**config.mk**
```make
export PLATFORM = asap7
export DESIGN_NAME = ym_dbg_write
export DESIGN_NICKNAME = d
export VERILOG_FILES = /design/src/rtl/ym_dbg_write.sv
export SDC_FILE = /design/constraint.sdc
export NUM_CORES = 1
export LEC_CHECK = 0
export ABC_AREA = 1
export BUFFER_PORTS_ARGS = -buffer_cell BUFx2_ASAP7_75t_R
export CORE_ASPECT_RATIO = 1.5
export CORE_MARGIN = 1.5
export CORE_UTILIZATION = 59
export CORNER = WC
export DETAILED_ROUTE_END_ITERATION = 8
export HOLD_SLACK_MARGIN = 2.0
export PLACE_DENSITY = 0.81
export SKIP_LAST_GASP = 1
export SLEW_MARGIN = 15
export SYNTH_ARGS = -nofsm -noshare
export SYNTH_HDL_FRONTEND = slang
export SYNTH_SLANG_ARGS = --single-unit
export TNS_END_PERCENT = 100
```
**constraint.sdc**
```tcl
# times in ps, capacitances in fF
create_clock -name MCLK -period 430 [get_ports MCLK]
set_input_delay 64.5 -clock MCLK [delete_from_list [all_inputs] [get_ports MCLK]]
set_output_delay 64.5 -clock MCLK [all_outputs]
set_load 2 [all_outputs]
```
**src/rtl/ym_dbg_write.sv**
```systemverilog
// ym_dbg_write: serial debug-port receiver.
// Shifts in a DATA_WIDTH-bit word LSB first under the c1/c2 two-phase enables.
// The finished word is held on word_out with a valid/ack handshake.
// Optional even-parity trailer bit: define YM_DBG_WRITE_PARITY_EN.
module ym_dbg_write #(
   parameter int DATA_WIDTH = 8
) (
   input  logic                  MCLK,
   input  logic                  nreset,
   input  logic                  c1,
   input  logic                  c2,
   input  logic                  start,
   input  logic                  serial_in,
   input  logic                  word_ack,
   output logic [DATA_WIDTH-1:0] word_out,
   output logic                  word_valid,
   output logic                  busy,
   output logic                  overrun,
   output logic                  parity_err
);

   localparam int CW = $clog2(DATA_WIDTH + 2);
   localparam logic [CW-1:0] LAST_BIT = CW'(DATA_WIDTH - 1);
   localparam logic [CW-1:0] CNT_ONE  = CW'(1);

   typedef enum logic [1:0] {
      ST_IDLE  = 2'd0,
`ifdef YM_DBG_WRITE_PARITY_EN
      ST_PAR   = 2'd2,
`endif
      ST_SHIFT = 2'd1
   } state_t;

   // c1 has priority: an edge with both enables high is a c1 edge.
   logic c1_edge_s;
   logic c2_edge_s;
   assign c1_edge_s = c1;
   assign c2_edge_s = c2 & ~c1;

   state_t                state_q,      state_d;
   logic [DATA_WIDTH-1:0] shreg_m_q,    shreg_m_d;
   // Slave half keeps only the bits that feed back into the master;
   // bit 0 of the master is shifted out on the next capture and never reloads.
   logic [DATA_WIDTH-2:0] shreg_s_q,    shreg_s_d;
   logic [CW-1:0]         bitcnt_q,     bitcnt_d;
   logic                  pending_q,    pending_d;
   logic [DATA_WIDTH-1:0] word_out_q,   word_out_d;
   logic                  word_valid_q, word_valid_d;
   logic                  busy_q,       busy_d;
   logic                  overrun_q,    overrun_d;
   logic                  complete_s;
   logic                  ack_s;
`ifdef YM_DBG_WRITE_PARITY_EN
   logic                  par_bit_q,    par_bit_d;
   logic                  parity_err_q, parity_err_d;
`endif

   assign ack_s = word_ack & word_valid_q;

   // Next-state, shift, completion and handshake logic.
   always_comb begin
      state_d      = state_q;
      shreg_m_d    = shreg_m_q;
      shreg_s_d    = shreg_s_q;
      bitcnt_d     = bitcnt_q;
      pending_d    = pending_q;
      word_out_d   = word_out_q;
      word_valid_d = word_valid_q;
      busy_d       = busy_q;
      overrun_d    = overrun_q;
      complete_s   = 1'b0;
`ifdef YM_DBG_WRITE_PARITY_EN
      par_bit_d    = par_bit_q;
      parity_err_d = parity_err_q;
`endif

      case (state_q)
         ST_IDLE: begin
            if (c1_edge_s && start) begin
               state_d   = ST_SHIFT;
               busy_d    = 1'b1;
               bitcnt_d  = '0;
               pending_d = 1'b0;
            end else begin
               state_d = ST_IDLE;
            end
         end
         ST_SHIFT: begin
            if (c1_edge_s) begin
               shreg_m_d = {serial_in, shreg_s_q};
               pending_d = 1'b1;
            end else if (c2_edge_s && pending_q) begin
               shreg_s_d = shreg_m_q[DATA_WIDTH-1:1];
               bitcnt_d  = bitcnt_q + CNT_ONE;
               pending_d = 1'b0;
               if (bitcnt_q == LAST_BIT) begin
`ifdef YM_DBG_WRITE_PARITY_EN
                  state_d = ST_PAR;
`else
                  complete_s = 1'b1;
`endif
               end else begin
                  state_d = ST_SHIFT;
               end
            end else begin
               state_d = ST_SHIFT;
            end
         end
`ifdef YM_DBG_WRITE_PARITY_EN
         ST_PAR: begin
            if (c1_edge_s) begin
               par_bit_d = serial_in;
               pending_d = 1'b1;
            end else if (c2_edge_s && pending_q) begin
               pending_d = 1'b0;
               if ((^{shreg_m_q, par_bit_q}) == 1'b0) begin
                  complete_s = 1'b1;
               end else begin
                  parity_err_d = 1'b1;
                  state_d      = ST_IDLE;
                  busy_d       = 1'b0;
               end
            end else begin
               state_d = ST_PAR;
            end
         end
`endif
         default: begin
            state_d   = ST_IDLE;
            busy_d    = 1'b0;
            pending_d = 1'b0;
         end
      endcase

      // A new word always lands; overrun reflects whether the old one was lost.
      if (complete_s) begin
         word_out_d   = shreg_m_q;
         word_valid_d = 1'b1;
         busy_d       = 1'b0;
         state_d      = ST_IDLE;
         if (word_valid_q && !word_ack) begin
            overrun_d = 1'b1;
         end else if (ack_s) begin
            overrun_d = 1'b0;
         end else begin
            overrun_d = overrun_q;
         end
      end else if (ack_s) begin
         word_valid_d = 1'b0;
         overrun_d    = 1'b0;
      end else begin
         word_valid_d = word_valid_q;
      end
   end

   // State and datapath registers; reset discards any partial frame.
   always_ff @(posedge MCLK or negedge nreset) begin
      if (!nreset) begin
         state_q      <= ST_IDLE;
         shreg_m_q    <= '0;
         shreg_s_q    <= '0;
         bitcnt_q     <= '0;
         pending_q    <= 1'b0;
         word_out_q   <= '0;
         word_valid_q <= 1'b0;
         busy_q       <= 1'b0;
         overrun_q    <= 1'b0;
      end else begin
         state_q      <= state_d;
         shreg_m_q    <= shreg_m_d;
         shreg_s_q    <= shreg_s_d;
         bitcnt_q     <= bitcnt_d;
         pending_q    <= pending_d;
         word_out_q   <= word_out_d;
         word_valid_q <= word_valid_d;
         busy_q       <= busy_d;
         overrun_q    <= overrun_d;
      end
   end

`ifdef YM_DBG_WRITE_PARITY_EN
   // Parity trailer bit and sticky parity error flag.
   always_ff @(posedge MCLK or negedge nreset) begin
      if (!nreset) begin
         par_bit_q    <= 1'b0;
         parity_err_q <= 1'b0;
      end else begin
         par_bit_q    <= par_bit_d;
         parity_err_q <= parity_err_d;
      end
   end
   assign parity_err = parity_err_q;
`else
   assign parity_err = 1'b0;
`endif

   assign word_out   = word_out_q;
   assign word_valid = word_valid_q;
   assign busy       = busy_q;
   assign overrun    = overrun_q;

endmodule

```
**asap7_excerpts/config.mk**
```make
# From asap7/config.mk (excerpt)
# A value set with ?= is a default, which the design's own settings replace.
export DONT_USE_CELLS          = *x1p*_ASAP7* *xp*_ASAP7*
export DONT_USE_CELLS          += SDF* ICG*
export IO_PLACER_H             ?= M4
export IO_PLACER_V             ?= M5
export MIN_ROUTING_LAYER       ?= M2
export MIN_CLK_ROUTING_LAYER   ?= M4
export MAX_ROUTING_LAYER       ?= M7
```
**asap7_excerpts/tech.lef**
```lef
# From asap7/lef/asap7_tech_1x_201209.lef (excerpt)
LAYER M2
  TYPE ROUTING ;
  DIRECTION HORIZONTAL ;
  WIDTH 0.018 ;
  PITCH 0.045 0.036 ;
END M2
LAYER M3
  TYPE ROUTING ;
  DIRECTION VERTICAL ;
  PITCH 0.036 ;
  WIDTH 0.018 ;
END M3
LAYER M4
  TYPE ROUTING ;
  DIRECTION HORIZONTAL ;
  PITCH 0.048 ;
  WIDTH 0.024 ;
END M4
LAYER M5
  TYPE ROUTING ;
  DIRECTION VERTICAL ;
  PITCH 0.048 ;
  WIDTH 0.024 ;
END M5
LAYER M6
  TYPE ROUTING ;
  DIRECTION HORIZONTAL ;
  PITCH 0.064 ;
  WIDTH 0.032 ;
END M6
LAYER M7
  TYPE ROUTING ;
  DIRECTION VERTICAL ;
  PITCH 0.064 ;
  WIDTH 0.032 ;
  TYPE ROUTING ;
  DIRECTION VERTICAL ;
END M7
# From asap7/lef/asap7sc7p5t_28_R_1x_220121a.lef (excerpt)
SITE asap7sc7p5t
  CLASS CORE ;
  SIZE 0.054 BY 0.270 ;
END asap7sc7p5t
```
**asap7_excerpts/setRC.tcl**
```tcl
# From asap7/setRC.tcl (excerpt)
# kohm/um and fF/um, for estimates until the routed wires are extracted.
set_layer_rc -layer M2 -resistance 4.62311E-02 -capacitance 1.84542E-01
set_layer_rc -layer M3 -resistance 3.63251E-02 -capacitance 1.53955E-01
set_layer_rc -layer M4 -resistance 2.03083E-02 -capacitance 1.89434E-01
set_layer_rc -layer M5 -resistance 1.93005E-02 -capacitance 1.71593E-01
set_layer_rc -layer M6 -resistance 1.18619E-02 -capacitance 1.76146E-01
set_layer_rc -layer M7 -resistance 1.25311E-02 -capacitance 1.47030E-01
set_wire_rc -signal -resistance 3.23151E-02 -capacitance 1.73323E-01
set_wire_rc -clock -resistance 5.13971E-02 -capacitance 1.44549E-01
```
**asap7_excerpts/cells.lib**
```liberty
/* An excerpt, not the whole library; the values are those that the flow read. Cells: for some kinds
   of gate, the type with the most instances after synthesis of the first run. Some cells of the
   worst setup path after synthesis of the first run are included. Some of that path's arcs have
   their delay table, with only the index points near the path's slews and loads. The other tables
   are samples, cut to their first index points. All files have the units and conditions of the
   first. Other cells, attributes and tables are omitted. */
/* asap7/lib/NLDM/asap7sc7p5t_INVBUF_RVT_SS_nldm_220122.lib.gz */
library (asap7sc7p5t_INVBUF_RVT_SS_nldm_211120) {
  delay_model : table_lookup;
  capacitive_load_unit (1,ff);
  leakage_power_unit : "1pW";
  time_unit : "1ps";
  voltage_unit : "1V";
  nom_temperature : 100;
  nom_voltage : 0.63;
  operating_conditions (PVT_0P63V_100C) {
    process : 1;
    temperature : 100;
    voltage : 0.63;
  }
  cell (INVx1_ASAP7_75t_R) {
    area : 0.04374;
    leakage_power () {
      value : 707.158;
    }
    pin (Y) {
      direction : output;
      function : "!A";
      max_capacitance : 46.08;
    }
    pin (A) {
      direction : input;
      capacitance : 0.578766;
    }
  }
}
/* asap7/lib/NLDM/asap7sc7p5t_OA_RVT_SS_nldm_211120.lib.gz */
library (asap7sc7p5t_OA_RVT_SS_nldm_211120) {
  lu_table_template (delay_template_7x7_x1) {
    variable_1 : input_net_transition;
    variable_2 : total_output_net_capacitance;
  }
  cell (OAI21x1_ASAP7_75t_R) {
    area : 0.11664;
    leakage_power () {
      value : 1909.21;
    }
    pin (Y) {
      direction : output;
      function : "(!A1 * !A2) + (!B)";
      max_capacitance : 46.08;
      timing () {
        related_pin : "A2";
        timing_sense : negative_unate;
        timing_type : combinational;
        cell_fall (delay_template_7x7_x1) {
          index_1 ("80, 160, 320");
          index_2 ("0.72, 1.44, 2.88");
          values ( \
            "24.6344, 29.6402, 38.1555", \
            "32.2809, 39.1273, 50.472", \
            "42.4295, 51.7722, 67.3985" \
          );
        }
      }
    }
    pin (A1) {
      direction : input;
      capacitance : 1.02824;
    }
    pin (A2) {
      direction : input;
      capacitance : 0.874367;
    }
    pin (B) {
      direction : input;
      capacitance : 1.16756;
    }
  }
}
/* asap7/lib/NLDM/asap7sc7p5t_SEQ_RVT_SS_nldm_220123.lib */
library (asap7sc7p5t_SEQ_RVT_SS_nldm_220123) {
  lu_table_template (delay_template_7x7) {
    variable_1 : input_net_transition;
    variable_2 : total_output_net_capacitance;
  }
  power_lut_template (passive_power_template_7x1) {
    variable_1 : input_transition_time;
  }
  cell (DFFASRHQNx1_ASAP7_75t_R) {
    area : 0.37908;
    leakage_power () {
      value : 4004.39;
    }
    pin (QN) {
      direction : output;
      function : "IQN";
      max_capacitance : 46.08;
      timing () {
        related_pin : "CLK";
        timing_sense : non_unate;
        timing_type : rising_edge;
        cell_rise (delay_template_7x7) {
          index_1 ("5, 10, 20");
          index_2 ("1.44, 2.88, 5.76, 11.52");
          values ( \
            "83.5419, 97.0244, 119.339, 158.132", \
            "85.3986, 98.8772, 121.191, 159.987", \
            "89.1247, 102.605, 124.919, 163.711" \
          );
        }
      }
    }
    pin (CLK) {
      direction : input;
      capacitance : 0.433982;
      internal_power () {
        when : "(!D * !RESETN * !SETN * !QN)";
        rise_power (passive_power_template_7x1) {
          index_1 ("5, 10");
          values ( \
            "0.212268, 0.210696" \
          );
        }
      }
    }
    pin (D) {
      direction : input;
      capacitance : 0.527811;
    }
    pin (RESETN) {
      direction : input;
      capacitance : 0.704025;
    }
    pin (SETN) {
      direction : input;
      capacitance : 1.02641;
    }
    ff (IQN,IQNN) {
      clear : "!SETN";
      clocked_on : "CLK";
      next_state : "!D";
      preset : "!RESETN";
    }
  }
}
/* asap7/lib/NLDM/asap7sc7p5t_SIMPLE_RVT_SS_nldm_211120.lib.gz */
library (asap7sc7p5t_SIMPLE_RVT_SS_nldm_211120) {
  lu_table_template (delay_template_7x7_x1) {
    variable_1 : input_net_transition;
    variable_2 : total_output_net_capacitance;
  }
  power_lut_template (power_template_7x7_x1) {
    variable_1 : input_transition_time;
    variable_2 : total_output_net_capacitance;
  }
  cell (NAND2x1_ASAP7_75t_R) {
    area : 0.08748;
    leakage_power () {
      value : 1019.9;
    }
    pin (Y) {
      direction : output;
      function : "(!A) + (!B)";
      max_capacitance : 46.08;
      internal_power () {
        related_pin : "B";
        rise_power (power_template_7x7_x1) {
          index_1 ("5, 10");
          index_2 ("0.72, 1.44, 2.88");
          values ( \
            "0.154834, 0.159677, 0.1632", \
            "0.148475, 0.154539, 0.158739" \
          );
        }
      }
    }
    pin (A) {
      direction : input;
      capacitance : 0.924899;
    }
    pin (B) {
      direction : input;
      capacitance : 0.924444;
    }
  }
  cell (NAND2x2_ASAP7_75t_R) {
    area : 0.1458;
    pin (Y) {
      direction : output;
      function : "(!A) + (!B)";
      max_capacitance : 92.16;
      timing () {
        related_pin : "A";
        timing_sense : negative_unate;
        timing_type : combinational;
        cell_rise (delay_template_7x7_x1) {
          index_1 ("20, 40, 80");
          index_2 ("1.44, 2.88, 5.76");
          values ( \
            "20.1572, 24.9434, 34.3372", \
            "26.9107, 32.4294, 42.0363", \
            "36.1558, 43.7543, 56.1302" \
          );
        }
      }
    }
    pin (A) {
      direction : input;
      capacitance : 1.79122;
    }
    pin (B) {
      direction : input;
      capacitance : 1.91095;
    }
  }
  cell (NAND3x1_ASAP7_75t_R) {
    area : 0.16038;
    pin (Y) {
      direction : output;
      function : "(!A) + (!B) + (!C)";
      max_capacitance : 46.08;
      timing () {
        related_pin : "A";
        timing_sense : negative_unate;
        timing_type : combinational;
        cell_rise (delay_template_7x7_x1) {
          index_1 ("20, 40, 80");
          index_2 ("2.88, 5.76, 11.52");
          values ( \
            "33.9947, 52.8632, 89.8683", \
            "41.0953, 60.2667, 97.364", \
            "54.8731, 74.7559, 111.279" \
          );
        }
      }
    }
    pin (A) {
      direction : input;
      capacitance : 1.2053;
    }
    pin (B) {
      direction : input;
      capacitance : 1.17111;
    }
    pin (C) {
      direction : input;
      capacitance : 1.11928;
    }
  }
  cell (NOR2x1_ASAP7_75t_R) {
    area : 0.08748;
    leakage_power () {
      value : 1352.53;
    }
    pin (Y) {
      direction : output;
      function : "(!A * !B)";
      max_capacitance : 46.08;
      timing () {
        related_pin : "A";
        timing_sense : negative_unate;
        timing_type : combinational;
        cell_fall (delay_template_7x7_x1) {
          index_1 ("40, 80");
          index_2 ("1.44, 2.88, 5.76");
          values ( \
            "28.3449, 35.9602, 49.8647", \
            "38.8807, 49.1963, 65.5221" \
          );
        }
      }
    }
    pin (A) {
      direction : input;
      capacitance : 0.940205;
    }
    pin (B) {
      direction : input;
      capacitance : 0.955654;
    }
  }
}
```
# [Word-level counts from Yosys, hierarchy flattened]
# Index checks and enable logic that the tools add are counted.
[word_totals] reg_bits=33 elab_cells=62 out_inout_bits=12
[classes] add_sub_neg=1 n_mux=26 n_reduce_logical=13 eq_ne=10 bitwise=3
[op_table] op="2-to-1 mux 1 bit" n=15
[op_table] op="2-to-1 mux 4 bit" n=3
[op_table] op="inequality test 3 bit (second input constant)" n=3
[op_table] op="2-to-1 mux 2 bit" n=4
[op_table] op="inequality test 2 bit (second input constant)" n=4
[op_table] op="one-hot mux 4 bit (2 select lines)" n=1
[op_table] op="AND reduction 2 bit" n=4
[op_table] op="adder 4 x 1 -> 4 bit (second input constant)" n=1
[op_table] op="== test 4 x 3 -> 1 bit (second input constant)" n=1
[op_table] op="inequality test 4 bit (second input constant)" n=1
[op_table] op="one-hot mux 1 bit (2 select lines)" n=2
[op_table] op="one-hot mux 2 bit (2 select lines)" n=1
[op_table] op="AND reduction 4 bit" n=1
[op_table] op="nonzero test 2 bit" n=2
[op_table] op="logical AND 1 bit" n=3
[op_table] op="AND reduction 3 bit" n=1
[op_table] op="bitwise AND 1 bit" n=2
[op_table] op="== test 2 x 1 -> 1 bit (second input constant)" n=1
[op_table] op="zero test 2 bit" n=1
[op_table] op="zero test 1 bit" n=1
[op_table] op="inverter 1 bit" n=1

# [Longest topological paths before layout]
# Gate-level depths: netlist of the first run.
[logic_depth] word_depth=8 depth_mapped=7 ltp_nobuf=5

# [Worst setup path after synthesis of the first run]
# OpenSTA, ideal clock, no wires.
[synth_timing] path_kind="register to register" from="register bitcnt_q[0]" to="register word_out_q[0] (netlist: word_out[0])" setup_time_ps=36.7 arrival_time_ps=276.0 slack_ps=117.3 stages_incl_launch_ff=5 required_ps=393.3 n_path_buf=0 path_cell_list="DFFASRHQNx1 -> NOR2x1 -> NAND3x1 -> OAI21x1 -> NAND2x2"
[synth_between] elab_chain_len=5
[synth_rtl] item="start: declaration" line="45" source="logic [CW-1:0] bitcnt_q, bitcnt_d;"
[synth_rtl] item="start signal: assignment" line="172" source="bitcnt_q <= bitcnt_d;"
[synth_rtl] item="== test 4 x 3 -> 1 bit" line="96" source="if (bitcnt_q == LAST_BIT) begin"
[synth_rtl] item="2-to-1 mux 1 bit" line="96"
[synth_rtl] item="2-to-1 mux 1 bit" line="92" source="end else if (c2_edge_s && pending_q) begin"
[synth_rtl] item="2-to-1 mux 1 bit" line="89" source="if (c1_edge_s) begin"
[synth_rtl] item="2-to-1 mux 1 bit" line="77" source="case (state_q)"
[synth_rtl] item="end signal: assignment" line="174" source="word_out_q <= word_out_d;"
[synth_rtl] item="end: declaration" line="47" source="logic [DATA_WIDTH-1:0] word_out_q, word_out_d;"
# Every way passes these cells.
# A chain may end at the register's enable or synchronous reset.

# [Final worst setup path of the first run]
[layout_timing] from="register bitcnt_q[2]" to="register word_out_q[5] (netlist: word_out[5])"
# The elaborated chain is that of the path after synthesis.

# [Use of the excerpt's cells after synthesis of the first run]
[synth_cell_usage] cell_type="DFFASRHQNx1" n=32 total_area_um2=12.131
[synth_cell_usage] cell_type="INVx1" n=27 total_area_um2=1.181
[synth_cell_usage] cell_type="NAND2x1" n=22 total_area_um2=1.925
[synth_cell_usage] cell_type="OAI21x1" n=13 total_area_um2=1.516
[synth_cell_usage] cell_type="NAND3x1" n=12 total_area_um2=1.925
[synth_cell_usage] cell_type="NAND2x2" n=10 total_area_um2=1.458
[synth_cell_usage] cell_type="NOR2x1" n=9 total_area_um2=0.787
[synth_cell_usage] cell_type="other types (12)" n=40 total_area_um2=4.170
[synth_cell_usage] cell_type="all cells" n=165 total_area_um2=25.092

# [Worst setup path after synthesis of the first run, arc by arc]
# OpenSTA, ideal clock, no wires.
[synth_launch] path_kind="register to register" launch_clk_at_ps=0.0
[synth_path_arcs] cell_type="DFFASRHQNx1" arc="CLK -> QN" edges="rise -> rise" in_slew_ps=0.0 load_fF=2.95 cell_delay_ps=95.7
[synth_path_arcs] cell_type="NOR2x1" arc="A -> Y" edges="rise -> fall" in_slew_ps=63.1 load_fF=3.53 cell_delay_ps=47.1
[synth_path_arcs] cell_type="NAND3x1" arc="A -> Y" edges="fall -> rise" in_slew_ps=52.1 load_fF=6.99 cell_delay_ps=72.6
[synth_path_arcs] cell_type="OAI21x1" arc="A2 -> Y" edges="rise -> fall" in_slew_ps=123.6 load_fF=1.73 cell_delay_ps=36.8
[synth_path_arcs] cell_type="NAND2x2" arc="A -> Y" edges="fall -> rise" in_slew_ps=42.0 load_fF=0.53 cell_delay_ps=23.8
[synth_path_end] arrival_time_ps=276.0 required_ps=393.3 slack_ps=117.3

==> out/metrics.cfg, run 1 <==
[detailed_routing]
vias = 1461
ant_nets = 0
firstDrtPassIters = 2
drt_iter0_markers = 48
drc = 0
via_per_inst = 5.27
wl_per_cell_um = 1.33
wl_um = 369

[layout]
drive_gt1_share_pct = 27.4
antenna_cells = 0
syn_to_final_growth_pct = 17.4
final_nets = 225
layoutNonFillerInstCount = 277
final.fill_count = 217

[die]
rows = 29
io-pin-count = 19
dieArea_sq_um = 91.4
die_h_um = 11.0
core_sq_um = 41.4
start_util_pct = 60.6
chipWidth_um = 8.32

[clock_tree]
cts_buffer_depth = 2
clk_pin_slew_ps = 45
postCtsHoldBufs = 0
h-tree-depth = 2
cts_buffers = 5
clock_latency_ps = 75
cts_tree = built
cts_root_buffer = BUFx2
postCtsSetupRepairBufs = 0
cts_resized = 0
cts_sinks = 32

[global_routing]
grt_usage_pct = 5.39
grt_max_degree = 33
grt.busiest_layer = M3
overflow = 0
use_m3_pct = 11.5
use_m2_pct = 10.3
use_m4_pct = 2.22
grt_pass1_vias = 1474
grt_pass1_wl_um = 642

[synthesis]
yosysTopAreaCellShare_pct = 48.3
synth_comb_area_leader = simple AND/OR/NAND/NOR gates
synthAdderAreaFrac_pct = 0
synth_most_common_cell = DFFASRHQNx1
synth_compound_area_share_pct = 15.3
synth_ff_type = DFFASRHQNx1
yosysTopAreaCell = DFFASRHQNx1
synthesis.area_sq_um = 25.1
synthArstFlopShare_pct = 100
avgSynthCellArea_sq_um = 0.152
synth-seq-cells = 32
ys_seq_area_share_pct = 48.3
ys_types = 19
ys_warn_count = 1
synthTopCellsByArea = DFFASRHQNx1 48%, NAND2x1 7.7%, NAND3x1 7.7%, OAI21x1 6.0%, NAND2x2 5.8%
synthXorXnorAreaFrac_pct = 0
synth_common_cells = 32 x DFFASRHQNx1, 27 x INVx1, 22 x NAND2x1
synth-simple-area-share_pct = 26.8
synthCells = 165

[timing]
period_share_pct = 85.2
fmax_mhz = 2730
hold_viol = 0
fin_skew_ps = 6.12
tightest_slew_ps = 210
slew_violations = 0
relSlewSlack_pct = 34.2
rsz0062_at_grt = no
setup_viol = 0
fin_setup_tns_ps = 0
fin_ws_ps = 63.8
period_needed_ps = 366

[worst_hold_path]
worstHoldPathCells = 2
hp-class = input pin to flip-flop

[setup_path]
rr_worst_depth = 6
criticalPathCategory = flip-flop to flip-flop
required_ps = 477
crit_path_end_kind = flip-flop
cp_max_fo = 9
crit_arrival_ps = 413
cp-start-kind = flip-flop

[flow_run]
max_cap_viol_count = 0

[placement]
place_congestion = 0.499
dp_slack_ps = 70.9
dpl.cell_count = 269
io_buffers = 17
place_hpwl_um = 291

[power_and_ir_drop]
total_leakage_power_nw = 241
p_per_area_nw_per_um2 = 10100
ir_drop_mv = 4.79

[status]
status = completed

registers in the layout, summed over array words and instances (netlist names):
| register | count |
|---|---|
| shreg_s_q | 7 |
| pending_q | 1 |
| busy | 1 |
| state_q | 1 |
| shreg_m_q | 8 |
| bitcnt_q | 4 |
| word_valid | 1 |
| word_out | 8 |
| overrun | 1 |
critical path, cell delays in order (launching register included):
cell and delay (ps):
DFFASRHQNx1 113, INVx1 45, NAND2x1 24, NOR2x1 30
BUFx2 68, NAND3x1 34, NAND2x2 21
final timing paths:
| kind | end | slack [ps] | from |
|---|---|---|---|
| worst min-delay path | shreg_m_q[7] | 14 | serial_in |
| worst min register to register | busy | 85 | busy |
| worst max-delay path | word_out[5] | 64 | bitcnt_q[2] |
| min in group asynchronous | word_out[4] | 21 | nreset |
| worst max register to register | word_out[5] | 64 | bitcnt_q[2] |
| max in group asynchronous | state_q[0] | 358 | nreset |
cell families after synthesis:
group,after synthesis
flops,32
other cells,2
buf+inv,36
compound gates,36
simple gates,59
where the power goes:
group	switching [mW]	internal (mW)
Combinational	0.0735	0.0542
Sequential	0.0188	0.111
Clock	0.0221	0.0188
Total	0.114	0.184
cell type report:
type	count	area (sq um)	area share (%)
repair buffers	22	1.62	5.50
inverters	29	1.30	4.41
well taps	58	1.69	5.74
multi-input cells	95	10.6	35.9
tie cells	33	1.44	4.90
flip-flops and latches	32	12.1	41.2
clock buffers	8	0.685	2.33
cells in the final DEF, fill, tap and decap left out, drive strengths merged:
master and n:
TIEHI 32, AOI21 5, BUF 30, NAND3 12, OAI21 13, TIELO 1, OR2 1, AO21 6
NAND2 32, AND2 3, OA21 12, INV 29, NOR2 11, DFFASRHQN 32
per-layer routing:
layer	routed length [um]	share of wire, %	vias up
M1	-	-	577
M2	125	34	811
M3	200	54	58
M4	26	7.0	15
M5	17	4.6	0
M6	0	0	0
M7	0	0	-
stage by stage:
step           hold slack [ps]  power (mW)  utilization [%]  area, sq um
5_1_grt                   7.23       0.311             71.1         29.5
4_1_cts                   13.1       0.301             71.1         29.5
6_report                  13.6       0.299             71.1         29.5
2_1_floorplan             36.3       0.239                -         26.4
3_3_place_gp              83.5       0.257             69.4         28.8
3_5_place_dp              85.9       0.261             69.4         28.8
Power figures use the tool's default switching activity.
==> run 2, diff against run 1 <==
Settings changed: ABC_AREA 1 to 0, CORE_UTILIZATION 59 to 57, PLACE_DENSITY 0.81 to 0.8.
==> out/metrics.cfg, run 2 <==
[layout]
drive_gt1_share_pct = 28.0  ; +0.65 points
layoutNonFillerInstCount = 243  ; -12%
syn_to_final_growth_pct = 20.5
final_cell_mix = 32 x DFFASRHQNx1, 32 x TIEHIx1, 29 x BUFx2
antenna_cells = 0  ; unchanged
multi_input_area_sq_um = 7.79  ; -26%
regArea_sq_um = 12.1  ; unchanged
final_nets = 195  ; -13%
final.fill_count = 189  ; -13%

[global_routing]
overflow = 0  ; unchanged
grt_pass1_wl_um = 611  ; -4.8%
grt_usage_pct = 5.53  ; +0.14 points
grt_pass1_vias = 1330  ; -9.8%
grt_max_degree = 33  ; unchanged

[synthesis]
synthCells = 135  ; -18%
synth_ff_type = DFFASRHQNx1
synthTopCellsByArea = DFFASRHQNx1 56%, AOI21x1 7.6%, OA21x2 5.7%, AND3x1 4.9%, NAND2x1 4.0%
ys_warn_count = 1  ; unchanged
synthesis.area_sq_um = 21.6  ; -14%
yosysTopAreaCell = DFFASRHQNx1
synth-seq-cells = 32  ; unchanged
avgSynthCellArea_sq_um = 0.160  ; +5.3%
synthArstFlopShare_pct = 100  ; unchanged
ys_seq_area_share_pct = 56.1  ; +7.8 points
synth_most_common_cell = DFFASRHQNx1
ys_types = 23  ; +4
yosysTopAreaCellShare_pct = 56.1  ; +7.8 points
synth_common_cells = 32 x DFFASRHQNx1, 19 x INVx1, 14 x AOI21x1

[clock_tree]
cts_tree = built
cts_buffers = 5  ; unchanged
h-tree-depth = 2  ; unchanged
cts_root_buffer = BUFx2
postCtsHoldBufs = 0  ; unchanged
clock_latency_ps = 75  ; about the same
postCtsSetupRepairBufs = 0  ; unchanged
cts_buffer_depth = 2  ; unchanged
cts_resized = 0  ; unchanged
cts_sinks = 32  ; unchanged
clk_pin_slew_ps = 46  ; about the same

[detailed_routing]
via_per_inst = 5.52  ; +4.6%
firstDrtPassIters = 2  ; unchanged
wl_per_cell_um = 1.47  ; +10%
drc = 0  ; unchanged
vias = 1341  ; -8.2%
ant_nets = 0  ; unchanged
drt_iter0_markers = 40  ; -17%
wl_um = 357  ; -3.3%

[setup_path]
criticalPathCategory = flip-flop to flip-flop
slowest_stage = DFFASRHQNx1
crit_chain = NOR3x2 > AND5x2 > AO21x1 > OA21x2
required_ps = 476  ; about the same
crit_arrival_ps = 427  ; +14 ps
crit_path_start = bitcnt_q[2]
cp-start-kind = flip-flop
reg2reg_from = bitcnt_q[2]
rr_worst_depth = 4  ; -2
crit_path_end_kind = flip-flop
cp_max_fo = 18  ; +9
slowest_delay_ps = 125  ; +12 ps

[power_and_ir_drop]
p_int_mw = 0.175  ; -5.1%
total_leakage_power_nw = 223  ; -7.3%
ir_drop_mv = 3.81  ; -20%
p_clk_share_pct = 15.2  ; +1.5 points
seqPwrFrac_pct = 51.6  ; +8.1 points
switchingPower_mw = 0.0906  ; -21%
p_per_area_nw_per_um2 = 10200  ; +0.47%
combPwrFrac_pct = 33.2  ; -9.6 points
p_sw_share_pct = 34.1  ; -4.2 points

[timing]
rsz0062_at_grt = no
hold_viol = 0  ; unchanged
period_share_pct = 88.6  ; +3.5 points
period_needed_ps = 381  ; +14.9 ps
fin_setup_tns_ps = 0  ; unchanged
fmax_mhz = 2620  ; -3.9%
tightest_slew_ps = 210  ; -0.356 ps
relSlewSlack_pct = 34.3  ; +0.11 points
setup_viol = 0  ; unchanged
fin_skew_ps = 8.03  ; +1.91 ps
slew_violations = 0  ; unchanged

[status]
status = completed

[die]
dieArea_sq_um = 84.6  ; -7.5%
die_h_um = 10.5  ; -4.0%
core_sq_um = 36.2  ; -13%
rows = 27  ; -6.9%
start_util_pct = 59.7  ; -0.85 points
chipWidth_um = 8.03  ; -3.6%
io-pin-count = 19  ; unchanged

[worst_hold_path]
min_from = serial_in
worstHoldPathCells = 2  ; unchanged
hp-class = input pin to flip-flop

[placement]
dpl.cell_count = 235  ; -13%
io_buffers = 17  ; unchanged
place_hpwl_um = 275  ; -5.5%
place_congestion = 0.516  ; +3.3%

[flow_run]
max_cap_viol_count = 0  ; unchanged

## run 2: cell count changes after synthesis, moves of 5 or more
cell / delta
AND3x1: +12
NAND2x1: -12
NAND3x1: -11
OAI21x1: -11
NAND2x2: -10
AOI21x1: +9
INVx1: -8
AND2x2: +6
NOR2x1: -5
## run 2: final timing paths
kind	endpoint	slack [ps]
min in group asynchronous	shreg_s_q[1]	21
worst min-delay path	shreg_m_q[7]	19
worst max register to register	overrun	49
worst min register to register	shreg_s_q[3]	85
max in group asynchronous	word_out[2]	357
worst max-delay path	overrun	49
## run 2: logic make-up (layout without fill, tap and decap cells)
logic type	count (synthesis)	count (layout)	synth area share, %
AO/OA/AOI/OAI	35	35	17.5
AND/OR/NAND/NOR	40	40	18.5
buffers and inverters	26	49	7.48
flip-flops	32	32	56.1
other	2	33	0.405
## run 2: power by group through the flow
stage / logic, mW / registers [mW] / clock network, mW
after floorplan: 0.0696 / 0.136 / 0
after global placement: 0.0865 / 0.139 / 0
after detailed placement: 0.0886 / 0.140 / 0
after CTS: 0.0892 / 0.137 / 0.0406
after global routing: 0.0932 / 0.139 / 0.0429
final: 0.0883 / 0.137 / 0.0403
## run 2: cell type report
type,instances,share of cell area [%]
sequential,32,46.6
multi-input combinational,75,29.9
timing repair buffer,22,6.16
tap,54,6.04
tie,33,5.54
inverter,19,3.19
clock buffer,8,2.63
## run 2: per-stage QoR
stage / power [mW] / util [%] / hold slack [ps] / area [sq um] / setup WS, ps
after floorplan: 0.206 / - / 36.3 / 23.0 / 74.7
after global placement: 0.225 / 70.0 / 83.4 / 25.4 / 68.0
after detailed placement: 0.228 / 70.0 / 85.4 / 25.4 / 60.5
after CTS: 0.267 / 71.9 / 17.5 / 26.1 / 51.4
after global routing: 0.275 / 71.9 / 11.9 / 26.1 / 40.6
final: 0.266 / 71.9 / 18.8 / 26.1 / 48.9
## run 2: per-layer routing
| metal | GRT usage (%) | vias to the layer above | routed length, um |
|---|---|---|---|
| M7 | 0 | - | 0 |
| M6 | 0 | 0 | 0 |
| M5 | 2.08 | 0 | 13 |
| M4 | 2.41 | 12 | 27 |
| M3 | 12.3 | 63 | 197 |
| M2 | 10.0 | 759 | 119 |
| M1 | - | 507 | - |
## run 2: worst max-delay path: cells and delay by family (launching register included)
family           cells  cell delay (ps)
AND/OR/NAND/NOR      2              145
AO/OA/AOI/OAI        2               79
flip-flops           1              125
==> run 3, diff against run 2 <==
Settings changed: CELL_PAD_IN_SITES_DETAIL_PLACEMENT from default to 1, CELL_PAD_IN_SITES_GLOBAL_PLACEMENT from default to 2, CORE_UTILIZATION 57 to 40, PLACE_DENSITY 0.8 to default, PLACE_DENSITY_LB_ADDON from default to 0.1, REMOVE_ABC_BUFFERS from default to 1.
==> out/metrics.cfg, run 3 (synthesized netlist as in run 2, its figures left out) <==
[timing]
setup_viol = 0  ; unchanged
fin_skew_ps = 6.58  ; -1.45 ps
tightest_slew_ps = 217  ; +7.29 ps
relSlewSlack_pct = 32.1  ; -2.3 points
period_share_pct = 88.6  ; about the same
fin_ws_ps = 49.1  ; +0.194 ps
hold_viol = 0  ; unchanged
slew_violations = 0  ; unchanged
fmax_mhz = 2630  ; about the same
fin_setup_tns_ps = 0  ; unchanged
rsz0062_at_grt = no
period_needed_ps = 381  ; -0.194 ps

[setup_path]
criticalPathCategory = flip-flop to flip-flop
slowest_delay_ps = 124  ; about the same
cp_max_fo = 18  ; unchanged
cpLargestDelayFamily = simple AND/OR/NAND/NOR gates
crit_chain = NOR3x2 > AND5x2 > AO21x1 > OA21x2
cp-start-kind = flip-flop
crit_path_end_kind = flip-flop
required_ps = 480  ; +4 ps
crit_path_start = bitcnt_q[2]
crit_arrival_ps = 431  ; +4 ps
reg2reg_from = bitcnt_q[2]
slowest_stage = DFFASRHQNx1
worst-path-buf-inv = 0  ; unchanged

[placement]
dp_slack_ps = 54.8  ; -5.67 ps
io_buffers = 17  ; unchanged
placed_area_sq_um = 25.8  ; +1.7%
place_congestion = 0.514  ; -0.31%
place_hpwl_um = 296  ; +7.6%

[global_routing]
grt_usage_pct = 4.75  ; -0.78 points
grt_pass1_vias = 1370  ; +3.0%
grt_max_degree = 33  ; unchanged
grt_pass1_wl_um = 648  ; +6.1%
overflow = 0  ; unchanged

[clock_tree]
cts_resized = 0  ; unchanged
cts_root_buffer = BUFx2
cts_buffers = 5  ; unchanged
clock_latency_ps = 75  ; about the same
postCtsSetupRepairBufs = 0  ; unchanged
postCtsHoldBufs = 0  ; unchanged
cts_buffer_depth = 2  ; unchanged
h-tree-depth = 2  ; unchanged
cts_sinks = 32  ; unchanged
cts_tree = built
clk_pin_slew_ps = 47  ; about the same

[power_and_ir_drop]
combPwrFrac_pct = 31.8  ; -1.4 points
ir_drop_mv = 1.68  ; -56%
p_int_mw = 0.187  ; +6.9%
switchingPower_mw = 0.0915  ; +1.0%
p_per_area_nw_per_um2 = 10400  ; +2.1%
p_clk_share_pct = 19.4  ; +4.2 points
p_sw_share_pct = 32.8  ; -1.2 points
seqPwrFrac_pct = 48.9  ; -2.7 points
total_leakage_power_nw = 231  ; +3.8%
fin_total_pwr_mw = 0.279  ; +4.9%

[die]
start_util_pct = 42.1  ; -18 points
dieArea_sq_um = 108  ; +28%
io-pin-count = 19  ; unchanged
core_sq_um = 51.3  ; +42%
rows = 32  ; +19%
chipWidth_um = 9.00  ; +12%
die_h_um = 12.0  ; +14%

[detailed_routing]
ant_nets = 0  ; unchanged
wl_m2_um = 133  ; +12%
via_per_inst = 5.26  ; -4.6%
m4_length_um = 26  ; -3.7%
drt_iter0_markers = 21  ; -48%
drc = 0  ; unchanged
wl_m3_um = 210  ; +6.6%
vias = 1342  ; +0.075%
wl_um = 380  ; +6.4%
wl_per_cell_um = 1.49  ; +1.4%
firstDrtPassIters = 3  ; +1

[layout]
antenna_cells = 0  ; unchanged
final_cell_mix = 32 x DFFASRHQNx1, 32 x TIEHIx1, 29 x BUFx2
final.fill_count = 360  ; +90%
syn_to_final_growth_pct = 23.7
design_area_sq_um = 26.8  ; +2.7%
drive_gt1_share_pct = 28.8  ; +0.75 points
multi_input_area_sq_um = 7.79  ; unchanged
final_nets = 197  ; +1.0%
regArea_sq_um = 12.1  ; unchanged

[flow_run]
max_cap_viol_count = 0  ; unchanged

[worst_hold_path]
min_from = serial_in
hp-class = input pin to flip-flop

[status]
status = completed

==> run 3: per-layer routing <==
| layer | up-vias | part of all wire [%] | global-route usage (%) |
|---|---|---|---|
| M7 | - | 0 | 0 |
| M6 | 0 | 0 | 0 |
| M5 | 0 | 2.4 | 1.62 |
| M4 | 15 | 6.8 | 2.02 |
| M3 | 57 | 55 | 10.4 |
| M2 | 759 | 35 | 9.00 |
| M1 | 511 | - | - |
==> run 3: area by class of cell <==
cell class                 count  share of cell area [%]
tap                           64                    6.98
inverter                      19                    3.11
timing repair buffer          24                    6.54
clock buffer                   8                    3.54
sequential                    32                    45.3
tie                           33                    5.40
multi-input combinational     75                    29.1
==> run 3: stage by stage <==
step	hold WS, ps	instances	util (%)
after floorplan	36.3	159	-
after global placement	82.5	247	50.3
after detailed placement	83.3	247	50.3
after CTS	13.8	255	52.1
after global routing	8.59	255	52.1
final	17.1	255	52.1
==> run 3: final timing paths <==
path	endpoint	slack, ps	cells after the start
max reg2reg	overrun	49	4
max in group asynchronous	shreg_s_q[5]	357	1
min in group asynchronous	word_valid	21	1
min	shreg_m_q[7]	17	2
max	overrun	49	4
min reg2reg	shreg_s_q[6]	82	1
==> run 3: power groups by stage <==
stage | Clock (mW) | Combinational, mW | Sequential, mW
6_report | 0.0540 | 0.0885 | 0.136
5_1_grt | 0.0569 | 0.0949 | 0.138
4_1_cts | 0.0545 | 0.0901 | 0.137
3_5_place_dp | 0 | 0.0896 | 0.139
3_3_place_gp | 0 | 0.0877 | 0.138
2_1_floorplan | 0 | 0.0624 | 0.138
